===== src/rtl/obj_pkg.sv =====
// obj_pkg
//   Shared definitions for the proximity-sensor zone tracker.
//   - zone_width(n) : bits needed to index the 2*n zones of an n-sensor ring
//   - MAX_SENSORS   : largest ring the tracker is intended for
//   - evt_state_t   : state of the single-entry zone-change event register
package obj_pkg;

   localparam int MAX_SENSORS = 16;

   typedef enum logic {
      EVT_IDLE = 1'b0,
      EVT_PEND = 1'b1
   } evt_state_t;

   function automatic int zone_width(input int n);
      return $clog2(2 * n);
   endfunction

endpackage


===== src/rtl/obj_debounce.sv =====
// obj_debounce
//   One raw sensor input: 2-flop synchroniser followed by a debounce filter.
//   The filtered value only follows the synchronised value after it has
//   differed for DEBOUNCE_CYCLES consecutive cycles.
//
// Ports:
//   clk       in   rising-edge clock
//   reset     in   synchronous, active-high
//   raw       in   asynchronous raw sensor input
//   filtered  out  debounced sensor level
module obj_debounce #(
   parameter int DEBOUNCE_CYCLES = 4
) (
   input  logic clk,
   input  logic reset,
   input  logic raw,
   output logic filtered
);

   logic       sync_a;
   logic       sync_b;
   logic [7:0] count;

   always_ff @(posedge clk) begin
      if (reset) begin
         sync_a   <= 1'b0;
         sync_b   <= 1'b0;
         count    <= 8'd0;
         filtered <= 1'b0;
      end else begin
         sync_a <= raw;
         sync_b <= sync_a;
         if (sync_b == filtered) begin
            count <= 8'd0;
         end else if (count == 8'(DEBOUNCE_CYCLES - 1)) begin
            // This cycle is the DEBOUNCE_CYCLES-th consecutive difference.
            filtered <= sync_b;
            count    <= 8'd0;
         end else begin
            count <= count + 8'd1;
         end
      end
   end

endmodule


===== src/rtl/obj_zone_tracker.sv =====
// obj_zone_tracker
//   Ring of NUM_SENSORS proximity sensors (index 0 = front, clockwise).
//   Each sensor is synchronised and debounced, the filtered pattern is
//   classified into 2*NUM_SENSORS zones (single sensors and adjacent pairs),
//   the zone is published as a registered level and every change of
//   {zone_present, zone_idx} is queued in a single-entry valid/ready event
//   register.
//
//   Optional build macro OBJ_HOLD_EN: when defined, a zone lost because the
//   filtered pattern became empty is held for HOLD_CYCLES cycles; any legal
//   or ambiguous pattern cancels the hold at once.
//
// Ports:
//   clk           in   rising-edge clock
//   reset         in   synchronous, active-high
//   sensor_raw    in   [NUM_SENSORS]   raw asynchronous sensor inputs
//   zone_onehot   out  [2*NUM_SENSORS] bit 2i = sensor i, bit 2i+1 = i and i+1
//   zone_idx      out  [ZW]            index of the active zone, 0 if none
//   zone_present  out  exactly one legal zone active
//   ambiguous     out  nonzero pattern that is not a legal zone
//   evt_valid     out  zone-change event pending
//   evt_ready     in   consumer accepts the event
//   evt_zone_idx  out  [ZW] zone_idx captured at the change
//   evt_present   out  zone_present captured at the change
//   overflow      out  sticky: a pending event was overwritten
//   clr_overflow  in   clears overflow (a simultaneous overwrite wins)
module obj_zone_tracker
   import obj_pkg::*;
#(
   parameter  int NUM_SENSORS     = 4,
   parameter  int DEBOUNCE_CYCLES = 4,
   parameter  int HOLD_CYCLES     = 8,
   localparam int ZW              = zone_width(NUM_SENSORS),
   localparam int NZ              = 2 * NUM_SENSORS
) (
   input  logic                   clk,
   input  logic                   reset,
   input  logic [NUM_SENSORS-1:0] sensor_raw,
   output logic [NZ-1:0]          zone_onehot,
   output logic [ZW-1:0]          zone_idx,
   output logic                   zone_present,
   output logic                   ambiguous,
   output logic                   evt_valid,
   input  logic                   evt_ready,
   output logic [ZW-1:0]          evt_zone_idx,
   output logic                   evt_present,
   output logic                   overflow,
   input  logic                   clr_overflow
);

   // ------------------------------------------------------------------
   // Per-sensor synchroniser + debounce
   // ------------------------------------------------------------------
   logic [NUM_SENSORS-1:0] filt;

   generate
      for (genvar gi = 0; gi < NUM_SENSORS; gi++) begin : g_sensor
         obj_debounce #(
            .DEBOUNCE_CYCLES(DEBOUNCE_CYCLES)
         ) u_debounce (
            .clk     (clk),
            .reset   (reset),
            .raw     (sensor_raw[gi]),
            .filtered(filt[gi])
         );
      end
   endgenerate

   // ------------------------------------------------------------------
   // Classifier on the filtered vector
   // ------------------------------------------------------------------
   logic [4:0]    pop_count;
   logic [ZW-1:0] cls_idx;
   logic          cls_present;
   logic          cls_ambiguous;
   logic [NZ-1:0] cls_onehot;

   always_comb begin
      pop_count = 5'd0;
      for (int i = 0; i < NUM_SENSORS; i++) begin
         pop_count = pop_count + 5'(filt[i]);
      end
   end

   always_comb begin
      cls_idx     = '0;
      cls_present = 1'b0;
      if (pop_count == 5'd1) begin
         for (int i = 0; i < NUM_SENSORS; i++) begin
            if (filt[i]) begin
               cls_idx     = ZW'(2 * i);
               cls_present = 1'b1;
            end
         end
      end else if (pop_count == 5'd2) begin
         // Only a ring-adjacent pair is legal; (N-1, 0) is the wrap pair.
         for (int i = 0; i < NUM_SENSORS; i++) begin
            if (filt[i] && filt[(i + 1) % NUM_SENSORS]) begin
               cls_idx     = ZW'(2 * i + 1);
               cls_present = 1'b1;
            end
         end
      end
   end

   assign cls_ambiguous = (filt != '0) && !cls_present;
   assign cls_onehot    = cls_present ? (NZ'(1) << cls_idx) : '0;

   // ------------------------------------------------------------------
   // Registered zone outputs
   // ------------------------------------------------------------------
`ifdef OBJ_HOLD_EN
   logic [7:0] hold_count;

   always_ff @(posedge clk) begin
      if (reset) begin
         zone_onehot  <= '0;
         zone_idx     <= '0;
         zone_present <= 1'b0;
         ambiguous    <= 1'b0;
         hold_count   <= 8'd0;
      end else if (cls_present || cls_ambiguous) begin
         zone_onehot  <= cls_onehot;
         zone_idx     <= cls_idx;
         zone_present <= cls_present;
         ambiguous    <= cls_ambiguous;
         hold_count   <= 8'd0;
      end else if (zone_present && (hold_count != 8'(HOLD_CYCLES))) begin
         // Pattern is empty but a zone was showing: keep it a while longer.
         hold_count <= hold_count + 8'd1;
      end else begin
         zone_onehot  <= '0;
         zone_idx     <= '0;
         zone_present <= 1'b0;
         ambiguous    <= 1'b0;
         hold_count   <= 8'd0;
      end
   end
`else
   always_ff @(posedge clk) begin
      if (reset) begin
         zone_onehot  <= '0;
         zone_idx     <= '0;
         zone_present <= 1'b0;
         ambiguous    <= 1'b0;
      end else begin
         zone_onehot  <= cls_onehot;
         zone_idx     <= cls_idx;
         zone_present <= cls_present;
         ambiguous    <= cls_ambiguous;
      end
   end
`endif

   // ------------------------------------------------------------------
   // Change detection: ambiguous alone never produces an event because
   // it is not part of the compared value.
   // ------------------------------------------------------------------
   logic [ZW-1:0] prev_idx;
   logic          prev_present;
   logic          zone_change;

   always_ff @(posedge clk) begin
      if (reset) begin
         prev_idx     <= '0;
         prev_present <= 1'b0;
      end else begin
         prev_idx     <= zone_idx;
         prev_present <= zone_present;
      end
   end

   assign zone_change = {zone_present, zone_idx} != {prev_present, prev_idx};

   // ------------------------------------------------------------------
   // Single-entry event register
   // ------------------------------------------------------------------
   evt_state_t evt_state;

   always_ff @(posedge clk) begin
      if (reset) begin
         evt_state    <= EVT_IDLE;
         evt_valid    <= 1'b0;
         evt_zone_idx <= '0;
         evt_present  <= 1'b0;
         overflow     <= 1'b0;
      end else begin
         if (clr_overflow) begin
            overflow <= 1'b0;
         end
         case (evt_state)
            EVT_IDLE: begin
               if (zone_change) begin
                  evt_zone_idx <= zone_idx;
                  evt_present  <= zone_present;
                  evt_valid    <= 1'b1;
                  evt_state    <= EVT_PEND;
               end
            end
            EVT_PEND: begin
               if (zone_change) begin
                  // Accepted-and-replaced is clean; replaced unseen is lost.
                  evt_zone_idx <= zone_idx;
                  evt_present  <= zone_present;
                  if (!evt_ready) begin
                     overflow <= 1'b1;
                  end
               end else if (evt_ready) begin
                  evt_valid <= 1'b0;
                  evt_state <= EVT_IDLE;
               end
            end
            default: begin
               evt_valid <= 1'b0;
               evt_state <= EVT_IDLE;
            end
         endcase
      end
   end

endmodule


===== config.mk =====
export PLATFORM = asap7
export DESIGN_NAME = obj_zone_tracker
export DESIGN_NICKNAME = d
export VERILOG_FILES = /design/src/rtl/obj_pkg.sv /design/src/rtl/obj_debounce.sv /design/src/rtl/obj_zone_tracker.sv
export SDC_FILE = /design/constraint.sdc
export NUM_CORES = 1
export LEC_CHECK = 0
export ABC_AREA = 1
export ABC_CLOCK_PERIOD_IN_PS = 248
export BUFFER_PORTS_ARGS = -buffer_cell BUFx2_ASAP7_75t_R
export CORE_ASPECT_RATIO = 1.75
export CORE_MARGIN = 0.75
export CORE_UTILIZATION = 54
export CORNER = TC
export DETAILED_ROUTE_END_ITERATION = 7
export PLACE_DENSITY = 0.78
export SETUP_SLACK_MARGIN = 30.0
export SLEW_MARGIN = 40
export SYNTH_ARGS = -nofsm -noshare
export SYNTH_HDL_FRONTEND = slang
export SYNTH_HIERARCHICAL = 1
export SYNTH_MINIMUM_KEEP_SIZE = 0
export SYNTH_SLANG_ARGS = --single-unit

===== constraint.sdc =====
# times in ps, capacitances in fF
create_clock -name clk -period 248 [get_ports clk]
set_clock_uncertainty 10 [all_clocks]
set_input_delay 24.8 -clock clk [delete_from_list [all_inputs] [get_ports clk]]
set_output_delay 24.8 -clock clk [all_outputs]
set_load 10 [all_outputs]

== After elaboration in Yosys (flattened, before gate mapping) ==
Cells that the tools add are included.

* $add $sub $neg: 7
* Equality and inequality tests: 14
* Shift-type cells: 1
* Multiplexer cells: 33
* Bitwise operators: 6
* Reductions and logical operators: 17

{| class="wikitable"
|+ Operators with widths
! cell !! number
|-
| $add 8x1->8 const B || 4
|-
| $eq 8x2->1 const B || 4
|-
| $mux 3 || 8
|-
| $mux 1 || 22
|-
| $reduce_or 3->1 || 4
|-
| $reduce_and 2->1 || 4
|-
| $shl 1x3->8 const A || 1
|-
| $ne 2x2->1 const B || 3
|-
| $not 1->1 || 6
|-
| $logic_and 1x1->1 || 5
|-
| $add 3x1->4 || 1
|-
| $eq 1x1->1 || 4
|-
| $eq 4x1->1 const B || 1
|-
| $eq 4x2->1 const B || 1
|-
| $ne 4x4->1 || 1
|-
| $pmux 1 s2 || 2
|-
| $reduce_bool 4->1 || 1
|-
| $add 2x1->3 || 1
|-
| $reduce_and 3->1 || 1
|-
| $add 1x1->2 || 1
|-
| $mux 2 || 1
|-
| $reduce_or 2->1 || 1
|-
| $logic_not 1->1 || 1
|}

* Flip-flop bits (word level): 68
* Input port bits: 8
* Output and inout bits: 19

== Longest topological paths before layout ==
Gate-level depths: netlist of the first run.

* Word-level depth: 9
* Mapped depth: 7
* Depth with buffers taken out: 6

== Modules after synthesis ==
Netlist of the first run, hierarchy kept.

{| class="wikitable"
|+ By module, submodules not included
! module !! times used !! cells each !! area an instance (um2) !! sequential area each (um2)
|-
| obj_debounce || 4 || 59 || 8.136 || 3.208
|-
| obj_zone_tracker || 1 || 125 || 17.919 || 6.998
|}

== Least setup slack after synthesis of the first run ==
OpenSTA, ideal clock, no wires.

* Path kind: register to register
* From: register g_sensor[0].u_debounce.filtered
* To: register zone_onehot[3]
* Library setup time: 6.9 ps
* Arrival time: 253.7 ps
* Required time: 231.1 ps
* Setup slack: -22.6 ps
* Stages on the path, launching flop included: 8
* Buffers on the path: 1
* Path through: DFFHQNx1 -> INVx1 -> BUFx6f -> INVx2 -> FAx1 -> AO21x2 -> NAND3x2 -> NOR2x2

* Word-level cells in the longest chain between the ends: 9
* Elaborated cells between the ends (all ways): 26

{| class="wikitable"
|+ RTL lines
! item !! line !! source
|-
| from (decl) || obj_debounce.sv:17 || <nowiki>output logic filtered</nowiki>
|-
| from (signal assigned) || obj_debounce.sv:37 || <nowiki>filtered <= sync_b;</nowiki>
|-
| branches (longest 9 deep; another with $add 3x1->4) || -- ||
|-
| to (signal assigned) || obj_zone_tracker.sv:147 || <nowiki>zone_onehot <= cls_onehot;</nowiki>
|-
| to (decl) || obj_zone_tracker.sv:39 || <nowiki>output logic [NZ-1:0] zone_onehot,</nowiki>
|}

Several ways; the timed one is not identified.
A chain may end at the register's enable or synchronous reset.

== Final worst setup path of the first run ==
* From: register g_sensor[3].u_debounce.filtered
* To: register zone_onehot[3]

* Word-level cells in the longest chain between the ends: 7
* Elaborated cells between the ends (all ways): 18

{| class="wikitable"
|+ RTL lines
! item !! line
|-
| from (decl) || obj_debounce.sv:17
|-
| from (signal assigned) || obj_debounce.sv:37
|-
| branches (longest 7 deep; another with $add 3x1->4) || --
|}

Several ways; the timed one is not identified.

==> impl_metrics.toml, run 1 <==
[status]
outcome = "complete, no violations"

[setup_path]
timing.critical_path.from_type = "flip-flop"
regToRegSetupSlack_ps = 9
critPathRequiredTime_ps = 287
worstPathMaxFanout = 2
crit_chain = "INVx2 -> INVx6 -> FAx1 -> BUFx3 -> OAI21x1 -> NAND3x2 -> NOR2x2"
critical_path.slowest_cell = "DFFHQNx1"
worst-setup-path-type = "flip-flop to flip-flop"
critPathCaptureType = "flip-flop"
timing.critical_path.buf_inv = 3
arrival_ps = 278
max_stage_delay_ps = 59
critPathTopFamily = "buffers and inverters"

[routing]
wl_um = 635
post_drt_wl_per_cell_um = 1.200
dr.first_iter.drc_count = 35
avgViaCountPerCell = 5.225
drtPass1Iterations = 2
via_count = 2764
ant_nets = 0
route.detailed.drc = 0

[clock_network]
cts-root-buf = "BUFx4"
clk-insertion-delay-late_ps = 62
cts.htree.levels = 3
cts_buffers = 9
clk_pin_slew_ps = 22
clock_sink_count = 68
tritoncts = "done"
clock_tree.buffer_depth = 2

[floorplan]
die_width_um = 8.807
die-height_um = 14.29
io-pin-count = 27
placement_rows = 47
fp.coreArea_um2 = 92.51
fp.dieArea_um2 = 125.8
initial_core_util = 0.5455

[sta]
maxSlewHeadroom = 0.6816
final-setup-viol-count = 0
final.setup.tns_ps = 0
final_max_slew_viol_count = 0
grt_setup_unrepaired = "true"
period_share = 0.9618
finalHoldViolCount = 0
tightestPinTransition_ps = 101.9
max_freq_ghz = 4.192
layout_min_cycle_time_ps = 238.5

[global_route]
track_usage = 0.06848
globalRouteOverflowTotal = 0
grt_start_max_net_pins = 18
grt_pass1_vias = 2839
grt_pass1_wl_mm = 1.129

[pwr]
cellLeakagePower_nw = 58.26
pwr_density_cell_mw_per_mm2 = 10010
p_sw_frac = 0.2160
irDropWorstVdd_mv = 4.268
share_comb_of_total_power = 0.032
power.clock.fraction = 0.423
total_switching_power_w = 0.0001294
p_seq_frac = 0.545
intPower_w = 0.0004698

[place]
port-buffer-count = 26
gp_congestion = 0.5390
dp_hpwl_um = 496.3
placed_cells = 482

[layout]
insertedDiodeCount = 0
design.final.nets = 439
layout.cells.non_filler = 529
most_common_cell_after_layout_fill_and_taps_aside = "DFFHQNx1"
layout.cells.most_common_list = "DFFHQNx1 (68), NOR2x1 (51), INVx1 (45)"
area.growth.synth_to_final_pct = 18.61
fraction_of_final_layout_cells_sized_beyond_drive_strength_1 = 0.3977

[logic_synthesis]
synth-seq-area-share = 0.3930
synth.ff_latch_count = 68
yosysWarnings = 36
mappedNetlistNets = 370
syn_area_um2 = 50.46
syn_area_per_cell_um2 = 0.1398
syn_inst = 361
yosysUniqueCellTypes = 31

[job]
max_cap_viol_count = 0

[worst_hold_path]
worst_hold_path_type = "input port to flip-flop"
synthesized netlist by cell type:
| cell | count | share of area |
|---|---|---|
| INVx2 | 4 | 0.0046 |
| OR2x6 | 1 | 0.0035 |
| XNOR2x1 | 8 | 0.028 |
| OR3x1 | 4 | 0.0069 |
| OA21x2 | 1 | 0.0020 |
| NOR2x2 | 15 | 0.043 |
| AOI21x1 | 20 | 0.046 |
| FAx1 | 1 | 0.0040 |
| AND4x1 | 1 | 0.0020 |
| DFFHQNx1 | 68 | 0.39 |
| BUFx3 | 1 | 0.0017 |
| BUFx6f | 3 | 0.0087 |
| AND5x1 | 6 | 0.014 |
| OR2x2 | 1 | 0.0017 |
| AO21x2 | 1 | 0.0020 |
| NAND3x2 | 1 | 0.0058 |
| INVx1 | 49 | 0.042 |
| OAI21x1 | 27 | 0.062 |
| NAND3x1 | 10 | 0.032 |
| AND3x1 | 1 | 0.0017 |
| AND2x4 | 4 | 0.012 |
| INVx5 | 1 | 0.0020 |
| XOR2x2 | 17 | 0.054 |
| AO21x1 | 2 | 0.0035 |
| BUFx2 | 1 | 0.0014 |
| XNOR2x2 | 4 | 0.013 |
| AND2x2 | 22 | 0.038 |
| NAND2x1 | 18 | 0.031 |
| NAND2x2 | 17 | 0.049 |
| INVx6 | 1 | 0.0023 |
| NOR2x1 | 51 | 0.088 |
state kept, by name (all words and copies together), names as in the netlist, 3 cells and up:
signal	cells
zone_idx	3
zone_onehot	8
g_sensor.u_debounce/sync_b	4
g_sensor.u_debounce/sync_a	4
g_sensor.u_debounce/count	32
evt_zone_idx	3
g_sensor.u_debounce/filtered	4
prev_idx	3
worst paths after layout:
path,cells past startpoint,end,startpoint
worst max register to register,7,zone_onehot[3],g_sensor[3].u_debounce/filtered
worst min register to register,1,g_sensor[2].u_debounce/sync_b,g_sensor[2].u_debounce/sync_a
worst min-delay path,4,g_sensor[0].u_debounce/sync_a,sensor_raw[0]
worst max-delay path,7,zone_onehot[3],g_sensor[3].u_debounce/filtered
cell families after synthesis:
| kind of cell | count (synthesis) | synth area share |
|---|---|---|
| buf+inv | 60 | 0.06328 |
| simple gates | 152 | 0.3291 |
| compound gates | 51 | 0.1162 |
| xor+xnor | 29 | 0.09448 |
| fa+ha+maj | 1 | 0.004045 |
| flops | 68 | 0.3930 |
routing by layer:
metal	wire length (µm)	vias to the layer above	GRT usage
M7	0	-	0
M3	370	66	0.1545
M5	14	0	0.02637
M1	-	1238	-
M6	0	0	0
M4	32	14	0.02636
M2	218	1446	0.1221
final cells by class:
class | instances | area (µm²)
repair buffers | 63 | 5.147
inverters | 55 | 2.697
clock buffers | 12 | 1.677
multi-input cells | 233 | 27.44
clock inverters | 4 | 0.3208
flip-flops and latches | 68 | 19.83
well taps | 94 | 2.741
fillers | 484 | 32.66
worst register-to-register path, stage by stage, from the launching register on:
cell,delay (ps)
DFFHQNx1,59
INVx2,21
INVx6,10
FAx1,56
BUFx3,29
OAI21x1,11
NAND3x2,18
NOR2x2,11
power by group through the flow:
stage          registers, W  logic (W)  clock network [W]
2_1_floorplan      0.000340  0.0000106                  0
3_3_place_gp       0.000340  0.0000149                  0
3_5_place_dp       0.000340  0.0000150                  0
4_1_cts            0.000327  0.0000184           0.000258
5_1_grt            0.000327  0.0000199           0.000268
6_report           0.000327  0.0000189           0.000254
metrics by stage:
step	hold WS (ps)	instance area [µm²]	power, W	utilization	worst slack, ps
after global placement	38.98	55.17	0.0003553	0.5964	2.506
after global routing	0.4519	59.85	0.0006149	0.6470	0.8815
after CTS	2.727	58.99	0.0006035	0.6377	11.79
after detailed placement	38.90	55.17	0.0003554	0.5964	-2.639
final	4.999	59.85	0.0005992	0.6470	9.469
after floorplan	10.30	50.55	0.0003509	-	-9.507
what timing repair did:
action | in CTS | in global routing
pin swaps | 2 | 4
hold buffers | 14 | 1
hold endpoints to repair | 14 | 1
setup buffers | 9 | 7
gates resized for setup | 1 | 6
setup endpoints to repair | 8 | 10
No activity file was read; power rests on OpenSTA's default activity.
==> run 2: changes to the inputs <==
==> constraint.sdc (replaced) <==
# times in ps, capacitances in fF
create_clock -name clk -period 248 [get_ports clk]
set_clock_uncertainty 10 [all_clocks]
set_input_delay 24.8 -clock clk [delete_from_list [all_inputs] [get_ports clk]]
set_output_delay 24.8 -clock clk [all_outputs]
set_load 0.5 [all_outputs]
==> run 2 against run 1 <==
Effect of this change: critical path depth unchanged; final cell count up 0.19%; sequential power about the same; setup slack worse by 0.12 ps; sequential share of layout area about the same; core utilization up 0.095 points; routed wire length up 0.94%; first-iteration DRC count unchanged; non-clock buffer count up 1.
==> impl_metrics.toml, run 2 (same netlist as run 1, synthesis figures left out) <==
[sta]
final-setup-viol-count = 0
tightestPinTransition_ps = 102.3
maxSlewHeadroom = 0.6804
period_share = 0.9623
grt_setup_unrepaired = "true"
finalHoldViolCount = 0
final_max_slew_viol_count = 0
max_freq_ghz = 4.190
min_hold_slack_ps = 5.120
layout_min_cycle_time_ps = 238.6
final.setup.worst_slack_ps = 9.351

[routing]
post_drt_wl_per_cell_um = 1.209
dr.first_iter.drc_count = 35
ant_nets = 0
route.detailed.drc = 0
drtPass1Iterations = 2
wl_um = 641
avgViaCountPerCell = 5.226
via_count = 2770

[pwr]
pwr_density_cell_mw_per_mm2 = 9989
irDropWorstVdd_mv = 4.267
cellLeakagePower_nw = 58.41

[place]
dp_worst_setup_slack_ps = -2.639
placed_cell_area_um2 = 55.17
port-buffer-count = 26
gp_congestion = 0.5390
dp_hpwl_um = 496.3

[floorplan]
die_width_um = 8.807
fp.coreArea_um2 = 92.51
fp.dieArea_um2 = 125.8
placement_rows = 47
io-pin-count = 27
die-height_um = 14.29
initial_core_util = 0.5455

[setup_path]
max_stage_delay_ps = 59
critical_path.startpoint = "g_sensor[3].u_debounce/filtered"
critPathCaptureType = "flip-flop"
worst-setup-path-type = "flip-flop to flip-flop"
arrival_ps = 278
worstPathMaxFanout = 2
crit_chain = "INVx2 -> INVx6 -> FAx1 -> BUFx3 -> OAI21x1 -> NAND3x2 -> NOR2x2"
timing.critical_path.from_type = "flip-flop"
reg2reg_from = "g_sensor[3].u_debounce/filtered"
critical_path.slowest_cell = "DFFHQNx1"
critPathRequiredTime_ps = 287

[layout]
final_instance_area_um2 = 59.94
largest_register_ff_count = 32
layout.cells.most_common_list = "DFFHQNx1 (68), NOR2x1 (51), INVx1 (45)"
insertedDiodeCount = 0
fraction_of_final_layout_cells_sized_beyond_drive_strength_1 = 0.3991
multi_input_area_um2 = 27.44
most_common_cell_after_layout_fill_and_taps_aside = "DFFHQNx1"
largestRegisters = "g_sensor.u_debounce/count (32), zone_onehot (8)"
design.final.nets = 440
fillers = 480
sequential_cell_area_um2 = 19.83
largest_register = "g_sensor.u_debounce/count"
area.growth.synth_to_final_pct = 18.78

[global_route]
globalRouteOverflowTotal = 0
track_usage = 0.06842
grt_pass1_wl_mm = 1.128
grt_pass1_vias = 2830
grt_start_max_net_pins = 18

[clock_network]
tritoncts = "done"
clock_tree.buffer_depth = 2
cts.htree.levels = 3
clock_sink_count = 68
clk-insertion-delay-late_ps = 62
cts_buffers = 9
clk_pin_slew_ps = 22
cts-root-buf = "BUFx4"

[status]
outcome = "complete, no violations"

[job]
max_cap_viol_count = 0

[worst_hold_path]
worst_hold_path_type = "input port to flip-flop"
min-delay-start = "sensor_raw[0]"
==> run 2: final cells by class <==
type                    count  area share
well taps                  94     0.04573
clock inverters             4    0.005351
repair buffers             64     0.08733
multi-input cells         233      0.4578
clock buffers              12     0.02797
inverters                  55     0.04500
flip-flops and latches     68      0.3308
==> run 2: worst paths after layout <==
kind / to / slack (ps) / cells after the start
setup reg to reg: zone_onehot[3] / 9 / 7
hold / removal: g_sensor[0].u_debounce/sync_a / 5 / 4
hold reg to reg: g_sensor[2].u_debounce/sync_b / 37 / 1
setup / recovery: zone_onehot[3] / 9 / 7
==> run 2: power breakdown <==
group          switching (W)  internal (W)   total, W
clock network       0.000117      0.000136   0.000253
logic              0.0000100    0.00000876  0.0000188
registers         0.00000208      0.000325   0.000327
total               0.000129      0.000470   0.000599
==> run 2: timing repair <==
item	CTS	global route
pin swaps	3	3
setup buffers	6	11
gates resized for setup	1	2
endpoints found under the hold margin	13	1
hold buffers	14	1
endpoints found under the setup margin	5	9
==> run 2: through the flow <==
stage | util | TNS [ps] | instances | power (W)
2_1_floorplan | - | -18.59 | 361 | 0.0003508
3_3_place_gp | 0.5964 | 0 | 482 | 0.0003552
3_5_place_dp | 0.5964 | -5.206 | 482 | 0.0003553
4_1_cts | 0.6348 | 0 | 518 | 0.0006034
5_1_grt | 0.6479 | 0 | 530 | 0.0006147
6_report | 0.6479 | 0 | 530 | 0.0005988
==> run 2: critical path: cells and delay by family (launching register included) <==
family / cells / cell delay, ps
AO/OA/AOI/OAI: 1 / 11
adder cells (fa/ha/maj): 1 / 56
buffers and inverters: 3 / 60
flip-flops: 1 / 59
AND/OR/NAND/NOR: 2 / 29
==> run 2: per-layer routing <==
layer	vias up	wire length (µm)	track usage
M3	60	374	0.1545
M7	-	0	0
M5	0	14	0.02637
M6	0	0	0
M2	1459	219	0.1218
M4	14	32	0.02636
M1	1237	-	-
